===== src/rtl/dm_router_pkg.sv =====
// Shared types and constants for the core data-port router.
package dm_router_pkg;

  typedef enum logic [2:0] {
    TGT_PERIPH = 3'd0,
    TGT_STACK  = 3'd1,
    TGT_MBOX   = 3'd2,
    TGT_TCDM   = 3'd3,
    TGT_ERR    = 3'd4
  } target_e;

  localparam logic [3:0] MBOX_EXIT_OFF = 4'h0;
  localparam logic [3:0] MBOX_CHAR_OFF = 4'h4;

endpackage


===== src/rtl/dm_router_tgt_fifo.sv =====
// In-flight target FIFO: remembers which target owns each outstanding request.
module dm_router_tgt_fifo
  import dm_router_pkg::*;
#(
  parameter int unsigned DEPTH = 2
) (
  input  logic    clk_i,
  input  logic    rst_ni,
  input  logic    push_i,
  input  target_e data_i,
  input  logic    pop_i,
  output logic    full_o,
  output logic    empty_o,
  output target_e head_o,
  output target_e tail_o
);

  localparam int unsigned PTR_W = (DEPTH > 1) ? $clog2(DEPTH) : 1;
  localparam int unsigned CNT_W = $clog2(DEPTH + 1);

  target_e            mem_q [DEPTH];
  target_e            tail_q;
  logic [PTR_W-1:0]   rd_ptr_q, wr_ptr_q;
  logic [CNT_W-1:0]   cnt_q;
  logic               do_push, do_pop;

  function automatic logic [PTR_W-1:0] next_ptr(input logic [PTR_W-1:0] p);
    return (p == PTR_W'(DEPTH - 1)) ? '0 : p + PTR_W'(1);
  endfunction

  assign full_o  = (cnt_q == CNT_W'(DEPTH));
  assign empty_o = (cnt_q == '0);
  assign head_o  = mem_q[rd_ptr_q];
  assign tail_o  = tail_q;
  assign do_push = push_i && !full_o;
  assign do_pop  = pop_i && !empty_o;

  // Circular storage, pointers and occupancy count.
  always_ff @(posedge clk_i) begin
    if (!rst_ni) begin
      for (int i = 0; i < int'(DEPTH); i++) mem_q[i] <= TGT_PERIPH;
      tail_q   <= TGT_PERIPH;
      rd_ptr_q <= '0;
      wr_ptr_q <= '0;
      cnt_q    <= '0;
    end else begin
      if (do_push) begin
        mem_q[wr_ptr_q] <= data_i;
        tail_q          <= data_i;
        wr_ptr_q        <= next_ptr(wr_ptr_q);
      end
      if (do_pop) rd_ptr_q <= next_ptr(rd_ptr_q);
      if (do_push && !do_pop)      cnt_q <= cnt_q + CNT_W'(1);
      else if (!do_push && do_pop) cnt_q <= cnt_q - CNT_W'(1);
    end
  end

endmodule


===== src/rtl/dm_core_data_router.sv =====
// Routes core data requests to HWPE periph / stack / TCDM / mailbox / error sink
// and returns responses strictly in request order.
module dm_core_data_router
  import dm_router_pkg::*;
#(
  parameter int unsigned HWPE_ADDR_BASE_BIT = 20,
  parameter logic [11:0] STACK_PREFIX       = 12'h1c0,
  parameter logic [7:0]  MBOX_PREFIX        = 8'h80,
  parameter int unsigned MAX_OUTSTANDING    = 2
) (
  input  logic        clk_i,
  input  logic        rst_ni,
  input  logic        data_req_i,
  input  logic        data_we_i,
  input  logic [3:0]  data_be_i,
  input  logic [31:0] data_addr_i,
  input  logic [31:0] data_wdata_i,
  output logic        data_gnt_o,
  output logic        data_rvalid_o,
  output logic        data_err_o,
  output logic [31:0] data_rdata_o,
  output logic        periph_req_o,
  output logic [31:0] periph_add_o,
  output logic        periph_wen_o,
  output logic [3:0]  periph_be_o,
  output logic [31:0] periph_data_o,
  input  logic        periph_gnt_i,
  input  logic [31:0] periph_r_data_i,
  input  logic        periph_r_valid_i,
  output logic        stack_req_o,
  output logic [31:0] stack_add_o,
  output logic        stack_wen_o,
  output logic [3:0]  stack_be_o,
  output logic [31:0] stack_data_o,
  input  logic        stack_gnt_i,
  input  logic [31:0] stack_r_data_i,
  input  logic        stack_r_valid_i,
  output logic        tcdm_req_o,
  output logic [31:0] tcdm_add_o,
  output logic        tcdm_wen_o,
  output logic [3:0]  tcdm_be_o,
  output logic [31:0] tcdm_data_o,
  input  logic        tcdm_gnt_i,
  input  logic [31:0] tcdm_r_data_i,
  input  logic        tcdm_r_valid_i,
  output logic [31:0] exit_code_o,
  output logic        exit_valid_o,
  output logic [7:0]  char_o,
  output logic        char_valid_o,
  output logic        protocol_err_o
);

  target_e     tgt_sel, fifo_head, fifo_tail;
  logic        fifo_full, fifo_empty, blocked, req_ok, local_gnt;
  logic [3:0]  mbox_off;
  logic        unexpected;

  logic        lrsp_valid_q, lrsp_valid_d, lrsp_err_q, lrsp_err_d;
  logic [31:0] lrsp_rdata_q, lrsp_rdata_d;
  logic [31:0] exit_code_q, exit_code_d;
  logic        exit_valid_q, exit_valid_d;
  logic [7:0]  char_q, char_d;
  logic        char_valid_q, char_valid_d;
  logic        perr_q, perr_d;

  assign mbox_off = data_addr_i[3:0];

  // Address decode in priority order.
  always_comb begin
    tgt_sel = TGT_ERR;
    if (data_addr_i[HWPE_ADDR_BASE_BIT])                                    tgt_sel = TGT_PERIPH;
    else if (data_addr_i[31:20] == STACK_PREFIX && data_addr_i[19:18] == 2'b01) tgt_sel = TGT_STACK;
    else if (data_addr_i[31:24] == MBOX_PREFIX)                             tgt_sel = TGT_MBOX;
    else if (data_addr_i[31:24] != 8'h00)                                   tgt_sel = TGT_TCDM;
  end

  // A new request may only follow outstanding ones to the same target.
  assign blocked = fifo_full || (!fifo_empty && tgt_sel != fifo_tail);
  assign req_ok  = data_req_i && !blocked;

  assign periph_req_o  = req_ok && (tgt_sel == TGT_PERIPH);
  assign stack_req_o   = req_ok && (tgt_sel == TGT_STACK);
  assign tcdm_req_o    = req_ok && (tgt_sel == TGT_TCDM);
  assign local_gnt     = req_ok && (tgt_sel == TGT_MBOX || tgt_sel == TGT_ERR);
  assign data_gnt_o    = (periph_req_o && periph_gnt_i) || (stack_req_o && stack_gnt_i) ||
                         (tcdm_req_o && tcdm_gnt_i) || local_gnt;

  assign periph_add_o  = data_addr_i;
  assign periph_wen_o  = ~data_we_i;
  assign periph_be_o   = data_be_i;
  assign periph_data_o = data_wdata_i;
  assign stack_add_o   = data_addr_i;
  assign stack_wen_o   = ~data_we_i;
  assign stack_be_o    = data_be_i;
  assign stack_data_o  = data_wdata_i;
  assign tcdm_add_o    = data_addr_i;
  assign tcdm_wen_o    = ~data_we_i;
  assign tcdm_be_o     = data_be_i;
  assign tcdm_data_o   = data_wdata_i;

  dm_router_tgt_fifo #(.DEPTH(MAX_OUTSTANDING)) u_fifo (
    .clk_i   (clk_i),
    .rst_ni  (rst_ni),
    .push_i  (data_req_i && data_gnt_o),
    .data_i  (tgt_sel),
    .pop_i   (data_rvalid_o),
    .full_o  (fifo_full),
    .empty_o (fifo_empty),
    .head_o  (fifo_head),
    .tail_o  (fifo_tail)
  );

  // Response mux: only the head target may answer the core.
  always_comb begin
    data_rvalid_o = 1'b0;
    data_err_o    = 1'b0;
    data_rdata_o  = '0;
    if (!fifo_empty) begin
      unique case (fifo_head)
        TGT_PERIPH: begin data_rvalid_o = periph_r_valid_i; data_rdata_o = periph_r_data_i; end
        TGT_STACK:  begin data_rvalid_o = stack_r_valid_i;  data_rdata_o = stack_r_data_i;  end
        TGT_TCDM:   begin data_rvalid_o = tcdm_r_valid_i;   data_rdata_o = tcdm_r_data_i;   end
        default:    begin
          data_rvalid_o = lrsp_valid_q;
          data_err_o    = lrsp_valid_q && lrsp_err_q;
          data_rdata_o  = lrsp_rdata_q;
        end
      endcase
      if (!data_rvalid_o) data_rdata_o = '0;
    end
  end

  assign unexpected = (periph_r_valid_i && (fifo_empty || fifo_head != TGT_PERIPH)) ||
                      (stack_r_valid_i  && (fifo_empty || fifo_head != TGT_STACK))  ||
                      (tcdm_r_valid_i   && (fifo_empty || fifo_head != TGT_TCDM));

  // Next state of the local (mailbox/error) response and mailbox registers.
  always_comb begin
    lrsp_valid_d = local_gnt;
    lrsp_err_d   = local_gnt && (tgt_sel == TGT_ERR);
    lrsp_rdata_d = (local_gnt && tgt_sel == TGT_MBOX && !data_we_i && mbox_off == MBOX_EXIT_OFF)
                   ? exit_code_q : '0;
    exit_code_d  = exit_code_q;
    exit_valid_d = exit_valid_q;
    char_d       = char_q;
    char_valid_d = 1'b0;
    perr_d       = perr_q || unexpected;
    if (local_gnt && tgt_sel == TGT_MBOX && data_we_i) begin
      if (mbox_off == MBOX_EXIT_OFF) begin
        exit_code_d  = data_wdata_i;
        exit_valid_d = 1'b1;
      end
      if (mbox_off == MBOX_CHAR_OFF) begin
        char_d       = data_wdata_i[7:0];
        char_valid_d = 1'b1;
      end
    end
  end

  // Local response, mailbox and sticky error registers.
  always_ff @(posedge clk_i) begin
    if (!rst_ni) begin
      lrsp_valid_q <= 1'b0;
      lrsp_err_q   <= 1'b0;
      lrsp_rdata_q <= '0;
      exit_code_q  <= '0;
      exit_valid_q <= 1'b0;
      char_q       <= '0;
      char_valid_q <= 1'b0;
      perr_q       <= 1'b0;
    end else begin
      lrsp_valid_q <= lrsp_valid_d;
      lrsp_err_q   <= lrsp_err_d;
      lrsp_rdata_q <= lrsp_rdata_d;
      exit_code_q  <= exit_code_d;
      exit_valid_q <= exit_valid_d;
      char_q       <= char_d;
      char_valid_q <= char_valid_d;
      perr_q       <= perr_d;
    end
  end

  assign exit_code_o    = exit_code_q;
  assign exit_valid_o   = exit_valid_q;
  assign char_o         = char_q;
  assign char_valid_o   = char_valid_q;
  assign protocol_err_o = perr_q;

endmodule

===== config.mk =====
export PLATFORM = ihp-sg13g2
export DESIGN_NAME = dm_core_data_router
export DESIGN_NICKNAME = d
export VERILOG_FILES = /design/src/rtl/dm_router_pkg.sv /design/src/rtl/dm_router_tgt_fifo.sv /design/src/rtl/dm_core_data_router.sv
export SDC_FILE = /design/constraint.sdc
export NUM_CORES = 1
export LEC_CHECK = 0
export ABC_AREA = 1
export ABC_CLOCK_PERIOD_IN_PS = 1600
export BUFFER_PORTS_ARGS = -buffer_cell sg13g2_buf_2
export CAP_MARGIN = 20
export CORE_ASPECT_RATIO = 0.9
export CORE_MARGIN = 20
export CORE_UTILIZATION = 35
export CTS_BUF_LIST = sg13g2_buf_16
export CTS_CLUSTER_SIZE = 8
export DETAILED_ROUTE_END_ITERATION = 6
export PLACE_DENSITY_LB_ADDON = 0.08
export SYNTH_ARGS = -nofsm -noshare
export SYNTH_HDL_FRONTEND = slang
export SYNTH_SLANG_ARGS = --single-unit

===== constraint.sdc =====
create_clock -name clk_i -period 1.6 [get_ports clk_i]
set_input_delay 0.08 -clock clk_i [delete_from_list [all_inputs] [get_ports clk_i]]
set_output_delay 0.08 -clock clk_i [all_outputs]
set_load 0.05 [all_outputs]

# ---- After elaboration in Yosys (flattened, before gate mapping)
# Memory sizes are Yosys's and may differ from the RTL's. A register that Yosys moved wholly into a read port is not among the register bits.
# Index checks and enable logic that the tools add are counted.
dict set report word_totals {
  reg_bits 84
  mem_bits_rw 6
  inputBits 174
  memories 1
}
dict set report op_classes {
  n_addsub 4
  eq_ne 14
  muxes 26
  bitwise_logic 1
  n_reduce_logical 54
}
# memory words width read_ports rd_clocked_by_memory_dff write_ports line_no
set mem_list {}
lappend mem_list {u_fifo.mem_q 2 3 1 1 2 dm_router_tgt_fifo.sv:21} ;# target_e mem_q [DEPTH];
# op n
set op_table {}
lappend op_table {{$pmux 32 s3} 1}
lappend op_table {{$mux 32} 2}
lappend op_table {{$logic_and 1x1->1} 24}
lappend op_table {{$mux 1} 15}
lappend op_table {{$mux 3} 5}
lappend op_table {{$eq 12x9->1 const B} 1}
lappend op_table {{$logic_or 1x1->1} 11}
lappend op_table {{$eq 3x2->1 const B} 3}
lappend op_table {{$eq 8x8->1 const B} 1}
lappend op_table {{$reduce_and 2->1} 4}
lappend op_table {{$reduce_bool 8->1} 1}
lappend op_table {{$eq 3x1->1 const B} 2}
lappend op_table {{$logic_not 1->1} 6}
lappend op_table {{$logic_not 3->1} 2}
lappend op_table {{$reduce_or 3->1} 2}
lappend op_table {{$eq 4x3->1 const B} 1}
lappend op_table {{$logic_not 4->1} 1}
lappend op_table {{$mux 2} 2}
lappend op_table {{$eq 3x3->1 const B} 1}
lappend op_table {{$ne 3x1->1 const B} 1}
lappend op_table {{$ne 3x2->1 const B} 1}
lappend op_table {{$ne 3x3->1} 1}
lappend op_table {{$pmux 1 s3} 1}
lappend op_table {{$reduce_bool 3->1} 1}
lappend op_table {{other kinds (8)} 9}

# ---- Logic depth before layout (Yosys ltp)
# Gate-level depths: netlist of the first run.
dict set report depth {
  ltp_word 22
  ltp_mapped 19
}

# ---- By module
# A second synthesis of the first run with hierarchy kept.
dict set report hier_totals {
  cells_unflattened 849
  area_unflattened_um2 10713.3
}
# module n_inst cells_per_inst area_per_inst_um2 seq_area_each_um2
set by_module_without_submodules {}
lappend by_module_without_submodules {dm_core_data_router 1 772 9504.9 3772.1}
lappend by_module_without_submodules {dm_router_tgt_fifo 1 77 1208.4 685.8}

# ---- Least setup slack after synthesis of the first run
# No wires, ideal clock.
dict set report synth_path {
  kind {register to register}
  startpoint {reg (tool-made name)}
  endpoint {reg u_fifo.cnt_q[1]}
  setup_ns 0.118
  arrival_time_ns 1.433
  setup_slack_ns 0.049
  path_stages_with_launch 15
  synth_period_minus_slack_ns 1.551
  path_cell_list {dfrbpq_1 > nor2_1 > a21oi_1 > nand2_1 > nor2b_1 > buf_1 > nand2_1 > nand4_1 > nand2_1 > buf_2 > inv_1 > nand4_1 > nand2_1 > nand2_1 > nor2b_2}
}
# element line_no
set synth_rtl {}
lappend synth_rtl {{end signal, assigned} dm_router_tgt_fifo.sv:53} ;# if (do_push && !do_pop) cnt_q <= cnt_q + CNT_W'(1);
lappend synth_rtl {{end signal, assigned} dm_router_tgt_fifo.sv:54} ;# else if (!do_push && do_pop) cnt_q <= cnt_q - CNT_W'(1);
lappend synth_rtl {{end, declared} dm_router_tgt_fifo.sv:24} ;# logic [CNT_W-1:0] cnt_q;

==> results.toml, run 1 <==
[floorplan]
chipHeight_um = 198.8
fp.dieW_um = 216.4
io-pin-count = 462
fp-row-count = 41
coreArea_um2 = 27300
start_util_pct = 35.92
nWellTaps = 0
dieArea_um2 = 43030

[cells_and_area]
finalNonFillerCells = 1100
finalNetCount = 1271
seq_area_um2 = 4462
fillers = 1618
multi_input_area_um2 = 3222
areaGrowthSynthToFinish_pct = 49.84
postLayoutCoreUtil_pct = 53.82
drive_above_1_share_pct = 47.45
num_antenna_cells = 0

[cts]
clockRootBuffer = "buf_16"
path_clk_slew_ns = 0.02
cts_buffers = 17
htree_levels = 4
cts_tree = "built"
clock_sinks = 91
clk_latency_ns = 0.22
cts_hold_buf = 0
clockBufferDepth = 2

[synth]
syn_area_um2 = 9807
synth.avg_cell_area_um2 = 13.25
yosysWarnings = 1
syn_inst = 740
ys_types = 27
yosysSeqAreaShare_pct = 45.47
ys_ff_latch = 91

[sta]
fin_skew_ns = 0.006675
relSlewSlack_pct = 88.37
slew_violations = 0
min_period_ns = 1.584
worst_pin_slew_ns = 0.2916
fin_crit_sh_pct = 99.02
hold_viol = 0
setup_viol = 0
drv_fanout = 1
rsz0062_at_grt = "yes"
fmaxAchievable_ghz = 0.6312
hold_slack_ns = 0.05297
setup_tns_ns = 0

[drt]
dr.pass1.iters = 4
first_iter_violations = 294
routed_wl_um = 32170
wl_per_cell_um = 29.24
viasPerCell = 4.999
wl_metal2_um = 17140
postRouteAntennaNets = 0
vias = 5499
metal3_length_um = 14270
drc = 0
route.metal4.wl_um = 754

[critical_path]
cpMaxStageDelayCell = "dfrbpq_2"
critical_path_class = "flop to output port"
end_kind = "output port"
slowest_delay_ns = 0.21
crit_fanout = 8
critPathLaunchType = "flop"
worst_ep_required_time_ns = 1.52
crit_buf_inv = 3
crit_arrival_ns = 1.50
path_cells = "o21ai_1 > nand2_2 > nor2_2 > nand2_1 > nand4_1 > nand2_2 > buf_8 > buf_1 > a21oi_2 > buf_8"
critical_path.top_delay_family = "simple AND/OR/NAND/NOR gates"

[global_routing]
grt_pass1_wl_um = 44930
track_usage_pct = 9.582
grt_max_degree = 17
grt_pass1_vias = 5773
grt-ovfl-total = 0
antenna_found_initial = 0

[place]
gp_congestion = 0.6312
numPortBuffers = 389
dp.cells = 1066
place_hpwl_um = 27840

[power]
p_int_mw = 6.158
finalPower_mw = 9.052
p_leak_nw = 892.8
p_comb_share_pct = 39.6
pwr-share-clk_pct = 24.8
powerDensity_nw_per_um2 = 616.0
ir_drop_uv = 9944
power_frac_seq_pct = 35.6
switching_share_pct = 31.96
switching_power_mw = 2.893

[outcome]
status = "complete, but fails checks"
violations = "fanout limit"

[worst_hold_path]
hold_class = "primary input to flop"

[job]
max_cap_violations = 0
==> metrics by stage <==
stage,area (um2),setup WS [ns]
global route,14690,-0.1100
CTS,13970,-0.03567
finish,14690,0.01567
global placement,12940,-0.05938
detailed placement,12940,-0.03676
floorplan,10460,0.04865
==> worst paths after layout <==
| kind | start | to | cells past startpoint | slack (ns) |
|---|---|---|---|---|
| worst max-delay path | flop | data_rdata_o[31] | 10 | 0.02 |
| worst min-delay path | data_wdata_i[0] | char_o[0]$_SDFFE_PN0P_ | 3 | 0.05 |
| worst max register to register | u_fifo.cnt_q[0]$_SDFFE_PN0P_ | u_fifo.tail_o[0]$_SDFFE_PN0P_ | 12 | 0.15 |
| worst min register to register | exit_code_o[30]$_SDFFE_PN0P_ | lrsp_rdata_q[30]$_SDFF_PN0_ | 2 | 0.28 |
==> routing by layer <==
layer,share of wire [%],track usage (%),vias up
Metal5,0,0,-
Metal4,2.3,0.2089,0
Metal3,44,15.66,105
Metal2,53,23.41,2456
Metal1,-,-,2938
==> placed cells by master, fill, tap and decap left out <==
cell / instances
nor2b_2: 3
nor3_1: 3
nor2b_1: 2
inv_1: 70
buf_16: 18
nand2_2: 15
nand2_1: 25
buf_8: 42
nor2_1: 46
inv_4: 1
or2_1: 1
inv_2: 5
o21ai_1: 51
tiehi: 91
buf_1: 51
buf_4: 23
buf_2: 376
a21oi_1: 60
dfrbpq_1: 89
nor2_2: 10
and3_1: 1
and2_1: 1
a21oi_2: 25
nor4_1: 3
nand2b_1: 1
nand4_1: 6
nand2b_2: 2
dfrbpq_2: 2
nand3_1: 13
a22oi_1: 64
==> repair_timing <==
action                     in CTS  in global routing
setup endpoints to repair      34                 74
cloned                          0                  0
setup buffers                   3                  9
pin swaps                       3                 15
resized for setup              48                101
==> synthesized netlist by cell type <==
cell	number	area (um2)
a21oi_1	85	771.1
a22oi_1	64	694.3
and2_1	1	9.072
and3_1	1	12.70
buf_1	231	1677
buf_2	5	45.36
buf_4	5	72.58
buf_8	4	94.35
dfrbpq_1	91	4458
inv_1	68	370.1
inv_2	2	14.52
inv_4	1	10.89
nand2_1	30	217.7
nand2_2	10	108.9
nand2b_1	1	9.072
nand2b_2	2	29.03
nand3_1	13	117.9
nand4_1	6	65.32
nor2_1	48	348.4
nor2_2	8	87.09
nor2b_1	3	27.22
nor2b_2	2	25.40
nor3_1	3	27.22
nor4_1	3	32.66
o21ai_1	51	462.7
or2_1	1	9.072
tiehi	1	7.258
==> area by class of cell <==
class                           instances  area share [%]
Multi-Input combinational cell        332           21.93
Inverter                               71           2.729
Sequential cell                        91           30.36
Timing Repair Buffer                  493           35.05
Clock buffer                           17           5.248
Tie cell                               91           4.494
Clock inverter                          5          0.1852
==> power groups by stage <==
stage	logic, mW	clock network [mW]	registers [mW]
5_1_grt	3.83	2.38	3.23
3_3_place_gp	2.78	0	3.25
2_1_floorplan	1.94	0	3.23
3_5_place_dp	2.77	0	3.25
4_1_cts	2.99	2.29	3.22
6_report	3.59	2.24	3.22
==> cells by family after synthesis <==
logic type | after synthesis | share of synthesized area (%)
flops | 91 | 45.47
simple gates | 132 | 11.49
compound gates | 200 | 19.67
buf+inv | 316 | 23.30
other cells | 1 | 0.07402
==> sequential cells by signal, summed over array words and instances (netlist names), 2 cells and up, named ones only <==
register       flops
u_fifo.tail_o      3
lrsp_rdata_q      32
char_o             8
exit_code_o       32
u_fifo.mem_q       6
u_fifo.cnt_q       2
==> worst reg2reg max path, stage by stage, from the launching register on <==
cell,delay [ns]
dfrbpq_1,0.24
nor2_1,0.08
inv_1,0.13
nand2_2,0.10
nand4_1,0.06
buf_1,0.08
nand2_1,0.07
nor2_2,0.09
nand2_2,0.14
buf_2,0.12
buf_2,0.09
o21ai_1,0.08
a21oi_1,0.04
Note: power is estimated with default switching activity, not from simulation.
==> run 2: changes to the inputs <==
--- a/config.mk
+++ b/config.mk
@@ -15,7 +15,7 @@
 export CTS_BUF_LIST = sg13g2_buf_16
 export CTS_CLUSTER_SIZE = 8
 export DETAILED_ROUTE_END_ITERATION = 6
-export PLACE_DENSITY_LB_ADDON = 0.08
+export PLACE_DENSITY = 0.69
 export SYNTH_ARGS = -nofsm -noshare
 export SYNTH_HDL_FRONTEND = slang
 export SYNTH_SLANG_ARGS = --single-unit
==> run 2 against run 1 <==
The run still ends with fanout limit unresolved; global-route usage fell by 0.55 points; power decreased by 5.4%; die area is the same; first-iteration DRC count decreased by 10%; final cell count shrank 1.5%; flip-flop and latch count stayed put.
==> results.toml, run 2 (synthesized netlist as in run 1, its figures left out) <==
[outcome]
status = "complete, but fails checks"
violations = "fanout limit"

[critical_path]
path_depth = 12
cp_common_cell = "buf_1"
path_cells = "inv_1 > nand2_1 > o21ai_1 > buf_1 > buf_1 > nor2_2 > buf_2 > buf_4 > buf_1 > a22oi_1 > a21oi_2 > buf_8"
worst_ep_required_time_ns = 1.52
cpMaxStageDelayCell = "dfrbpq_1"
critPathLaunch = "u_fifo.mem_q[1][1]$_SDFFCE_PN0P_"
critical_path_class = "flop to output port"
reg2reg_depth = 12
crit_buf_inv = 7
critical_path.top_delay_family = "buffers and inverters"
crit_fanout = 7
crit_arrival_ns = 1.44
critPathLaunchType = "flop"
slowest_delay_ns = 0.17
end_kind = "output port"

[sta]
hold_viol = 0
drv_fanout = 1
setup_viol = 0
fin_skew_ns = 0.004186
fmaxAchievable_ghz = 0.6597
min_period_ns = 1.516
fin_crit_sh_pct = 94.75
relSlewSlack_pct = 89.33
slew_violations = 0
worst_pin_slew_ns = 0.2675

[drt]
postRouteAntennaNets = 0
dr.pass1.iters = 4
drc = 0
wl_metal2_um = 16750
first_iter_violations = 264
routed_wl_um = 30790
viasPerCell = 5.008
route.metal4.wl_um = 549
wl_per_cell_um = 28.40
vias = 5429
metal3_length_um = 13490

[cells_and_area]
layout_commonest_cell = "buf_2"
num_antenna_cells = 0
postLayoutCoreUtil_pct = 51.70
fillers = 1586
drive_above_1_share_pct = 45.39
finalNetCount = 1255
areaGrowthSynthToFinish_pct = 43.94
mostFrequentLayoutCells = "buf_2, tiehi, dfrbpq_1"
finalNonFillerCells = 1084

[job]
max_cap_violations = 0

[power]
finalPower_mw = 8.564
ir_drop_uv = 6893
powerDensity_nw_per_um2 = 606.7
p_leak_nw = 928.6

[floorplan]
nWellTaps = 0
start_util_pct = 35.92
dieArea_um2 = 43030
chipHeight_um = 198.8
fp.dieW_um = 216.4
fp-row-count = 41
coreArea_um2 = 27300
io-pin-count = 462

[worst_hold_path]
holdPathStages = 3
hold_class = "primary input to flop"
hold_path.startpoint = "data_wdata_i[4]"

[global_routing]
grt_pass1_wl_um = 42940
grt_max_degree = 17
antenna_found_initial = 0
grt_pass1_vias = 5575
grt-ovfl-total = 0
track_usage_pct = 9.034

[cts]
htree_levels = 4
cts_buffers = 17
path_clk_slew_ns = 0.02
clock_sinks = 91
clockBufferDepth = 2
clockRootBuffer = "buf_16"
cts_tree = "built"
clk_latency_ns = 0.21

[place]
numPortBuffers = 389
place_hpwl_um = 26760
gp_congestion = 0.6318
dp.cells = 1054
-- run 2: area by class of cell --
cell class / count / area (um2) / share of cell area [%]
Clock buffer: 17 / 771.1 / 5.463
Inverter: 71 / 399.2 / 2.828
Tie cell: 91 / 660.4 / 4.679
Sequential cell: 91 / 4460 / 31.59
Clock inverter: 5 / 27.22 / 0.1928
Multi-Input combinational cell: 332 / 3150 / 22.31
Timing Repair Buffer: 477 / 4648 / 32.93
-- run 2: worst paths after layout --
kind              slack (ns)                      endpoint
setup / recovery        0.08              data_rdata_o[17]
hold / removal          0.06        char_o[4]$_SDFFE_PN0P_
setup reg to reg        0.14  u_fifo.cnt_q[1]$_SDFFE_PN0P_
hold reg to reg         0.28  u_fifo.rd_ptr_q$_SDFFE_PN0P_
-- run 2: what timing repair did --
| item | 4_1_cts | 5_1_grt |
|---|---|---|
| pin swaps | 0 | 12 |
| setup endpoints to repair | 32 | 57 |
| setup buffers | 1 | 7 |
| resized for setup | 18 | 75 |
| hold buffers | 0 | 0 |
| hold endpoints to repair | 0 | 0 |
-- run 2: per-stage QoR --
step           instance area (um2)  setup TNS (ns)  setup slack [ns]  hold slack, ns
3_3_place_gp                 12780        -0.04746          -0.02118          0.1605
3_5_place_dp                 12780          -2.085          -0.08889          0.1605
4_1_cts                      13660               0        0.00004341         0.03929
6_report                     14120               0           0.08407         0.06000
2_1_floorplan                10460               0           0.04865          0.1795
5_1_grt                      14120         -0.7112          -0.06856         0.04323
-- run 2: worst register-to-register path: stages, from the launching register on --
cell and delay (ns):
dfrbpq_2 0.20, o21ai_1 0.15, buf_1 0.11, nor2b_2 0.11, nand2_1 0.06, nand4_1 0.06
nand2_2 0.07, buf_1 0.12, inv_2 0.08, nand4_1 0.17, nand2_1 0.08, nand2_1 0.06
nor2b_2 0.08
-- run 2: metal layers --
metal / GRT usage, % / part of all wire [%] / vias to the layer above
Metal5: 0 / 0.0065 / -
Metal4: 0.1149 / 1.8 / 2
Metal3: 14.63 / 44 / 95
Metal2: 22.35 / 54 / 2423
Metal1: - / - / 2909
-- run 2: power breakdown --
group,switching [mW],internal (mW),total [mW]
Combinational,1.98,1.13,3.11
Clock,0.689,1.54,2.23
Sequential,0.0366,3.18,3.22
==> run 3: changes to the inputs <==
--- a/config.mk
+++ b/config.mk
@@ -10,12 +10,11 @@
 export BUFFER_PORTS_ARGS = -buffer_cell sg13g2_buf_2
 export CAP_MARGIN = 20
 export CORE_ASPECT_RATIO = 0.9
-export CORE_MARGIN = 20
-export CORE_UTILIZATION = 35
+export CORE_UTILIZATION = 43
 export CTS_BUF_LIST = sg13g2_buf_16
 export CTS_CLUSTER_SIZE = 8
 export DETAILED_ROUTE_END_ITERATION = 6
-export PLACE_DENSITY = 0.69
+export PLACE_DENSITY = 0.83
 export SYNTH_ARGS = -nofsm -noshare
 export SYNTH_HDL_FRONTEND = slang
 export SYNTH_SLANG_ARGS = --single-unit
==> run 3 against run 2 <==
The run ends with fanout limit, setup timing unresolved; flip-flop and latch count unchanged; critical path depth decreased by 4; design area rose by 3.7%; die area decreased by 20%; sequential share of layout area down 1.1 points; fmax fell by 6.7%; final cell count decreased by 0.18%; via count rose by 8.1%.
==> results.toml, run 3 (synthesized netlist as in run 1, its figures left out) <==
[outcome]
status = "complete, but fails checks"
violations = "fanout limit, setup timing"

[sta]
hold_viol = 0
worst_pin_slew_ns = 0.2752
setup_tns_ns = -0.02453
setup_viol = 1
fin_crit_sh_pct = 101.5
relSlewSlack_pct = 89.03
fin_skew_ns = 0.003973
fmaxAchievable_ghz = 0.6156
drv_fanout = 1
rsz0062_at_grt = "yes"
slew_violations = 0
min_period_ns = 1.625
fin_ws_ns = -0.02453

[drt]
postRouteAntennaNets = 0
viasPerCell = 5.422
drc = 0
wl_per_cell_um = 29.54
routed_wl_um = 31960
first_iter_violations = 447
dr.pass1.iters = 5
vias = 5867

[cells_and_area]
finalNetCount = 1253
mostFrequentLayoutCells = "buf_2, tiehi, dfrbpq_1"
layout_commonest_cell = "buf_2"
drive_above_1_share_pct = 48.24
finalNonFillerCells = 1082
num_antenna_cells = 0
areaGrowthSynthToFinish_pct = 49.23

[power]
powerDensity_nw_per_um2 = 637.8
finalPower_mw = 9.335
p_leak_nw = 603.6
ir_drop_uv = 13460

[floorplan]
fp-row-count = 37
io-pin-count = 462
nWellTaps = 0
fp.dieW_um = 194.2
dieArea_um2 = 34620
coreArea_um2 = 22220
chipHeight_um = 178.3
start_util_pct = 44.13

[critical_path]
path_cells = "o21ai_1 > nand2_2 > nor2_2 > buf_4 > buf_1 > a22oi_1 > a21oi_2 > buf_8"
crit_fanout = 8
critPathLaunchType = "flop"
path_depth = 8
worst_ep_required_time_ns = 1.52
end_kind = "output port"
critical_path_class = "flop to output port"
crit_buf_inv = 3
crit_arrival_ns = 1.54
cpMaxStageDelayCell = "dfrbpq_2"
rrSetupSlack_ns = 0.05
critical_path.top_delay_family = "compound AO/OA/AOI/OAI gates"
reg2reg_depth = 11
slowest_delay_ns = 0.20

[global_routing]
grt_pass1_vias = 5642
track_usage_pct = 10.43
antenna_found_initial = 0
grt_pass1_wl_um = 40900
grt_max_degree = 17
grt-ovfl-total = 0

[cts]
htree_levels = 4
clockBufferDepth = 2
cts_buffers = 17
path_clk_slew_ns = 0.02
clockRootBuffer = "buf_16"
clock_sinks = 91
cts_hold_buf = 0
cts_tree = "built"
clk_latency_ns = 0.21

[place]
numPortBuffers = 389
gp_congestion = 0.6106
dp.cells = 1043
place_hpwl_um = 24910
dp_slack_ns = -0.1273

[worst_hold_path]
hold_class = "primary input to flop"
holdPathStages = 3

[job]
max_cap_violations = 0
run 3: cell count changes in the layout (fill, tap and decap cells not counted), moves of 3 or more:
cell	change
buf_8	+27
a21oi_1	-21
a21oi_2	+21
buf_4	-14
buf_2	-13
buf_1	-4
nand2_1	-3
nand2_2	+3
run 3: per-stage QoR:
step / instance area [um2] / util [%] / hold WS, ns
6_report: 14640 / 65.86 / 0.06342
5_1_grt: 14640 / 65.86 / 0.04435
4_1_cts: 13650 / 61.42 / 0.03804
3_5_place_dp: 12700 / 57.15 / 0.1603
3_3_place_gp: 12700 / 57.15 / 0.1603
2_1_floorplan: 10460 / - / 0.1795
run 3: power by group:
| part | total (mW) | internal (mW) | switching, mW |
|---|---|---|---|
| clock | 2.21 | 1.54 | 0.673 |
| combinational | 3.90 | 1.62 | 2.28 |
| sequential | 3.22 | 3.18 | 0.0427 |
| total | 9.33 | 6.34 | 2.99 |
run 3: per-layer routing:
layer   up-vias  track usage (%)  wire length (um)
Metal1     2896                -                 -
Metal3      291            17.00             13360
Metal2     2675            25.30             16840
Metal4        5           0.2180              1739
Metal5        -                0                19
run 3: final timing paths:
check / to / startpoint
setup reg to reg: u_fifo.cnt_q[1]$_SDFFE_PN0P_ / flop
hold reg to reg: lrsp_rdata_q[8]$_SDFF_PN0_ / exit_code_o[8]$_SDFFE_PN0P_
setup / recovery: data_rdata_o[2] / flop
hold / removal: char_o[2]$_SDFFE_PN0P_ / data_wdata_i[2]
run 3: cell type report:
| cell class | instances | area [um2] |
|---|---|---|
| Inverter | 71 | 399.2 |
| Clock inverter | 5 | 27.22 |
| Multi-Input combinational cell | 332 | 3290 |
| Clock buffer | 17 | 771.1 |
| Sequential cell | 91 | 4462 |
| Tie cell | 91 | 660.4 |
| Fill cell | 1098 | 7586 |
| Timing Repair Buffer | 475 | 5026 |
run 3: worst min-delay path, cell delays in order:
cell     delay (ns)
buf_2          0.08
inv_1          0.03
a21oi_1        0.05
run 3: timing repair:
action | CTS | global route
pin swaps | 1 | 18
gates resized for setup | 30 | 133
setup buffers | 2 | 15
setup endpoints to repair | 33 | 76
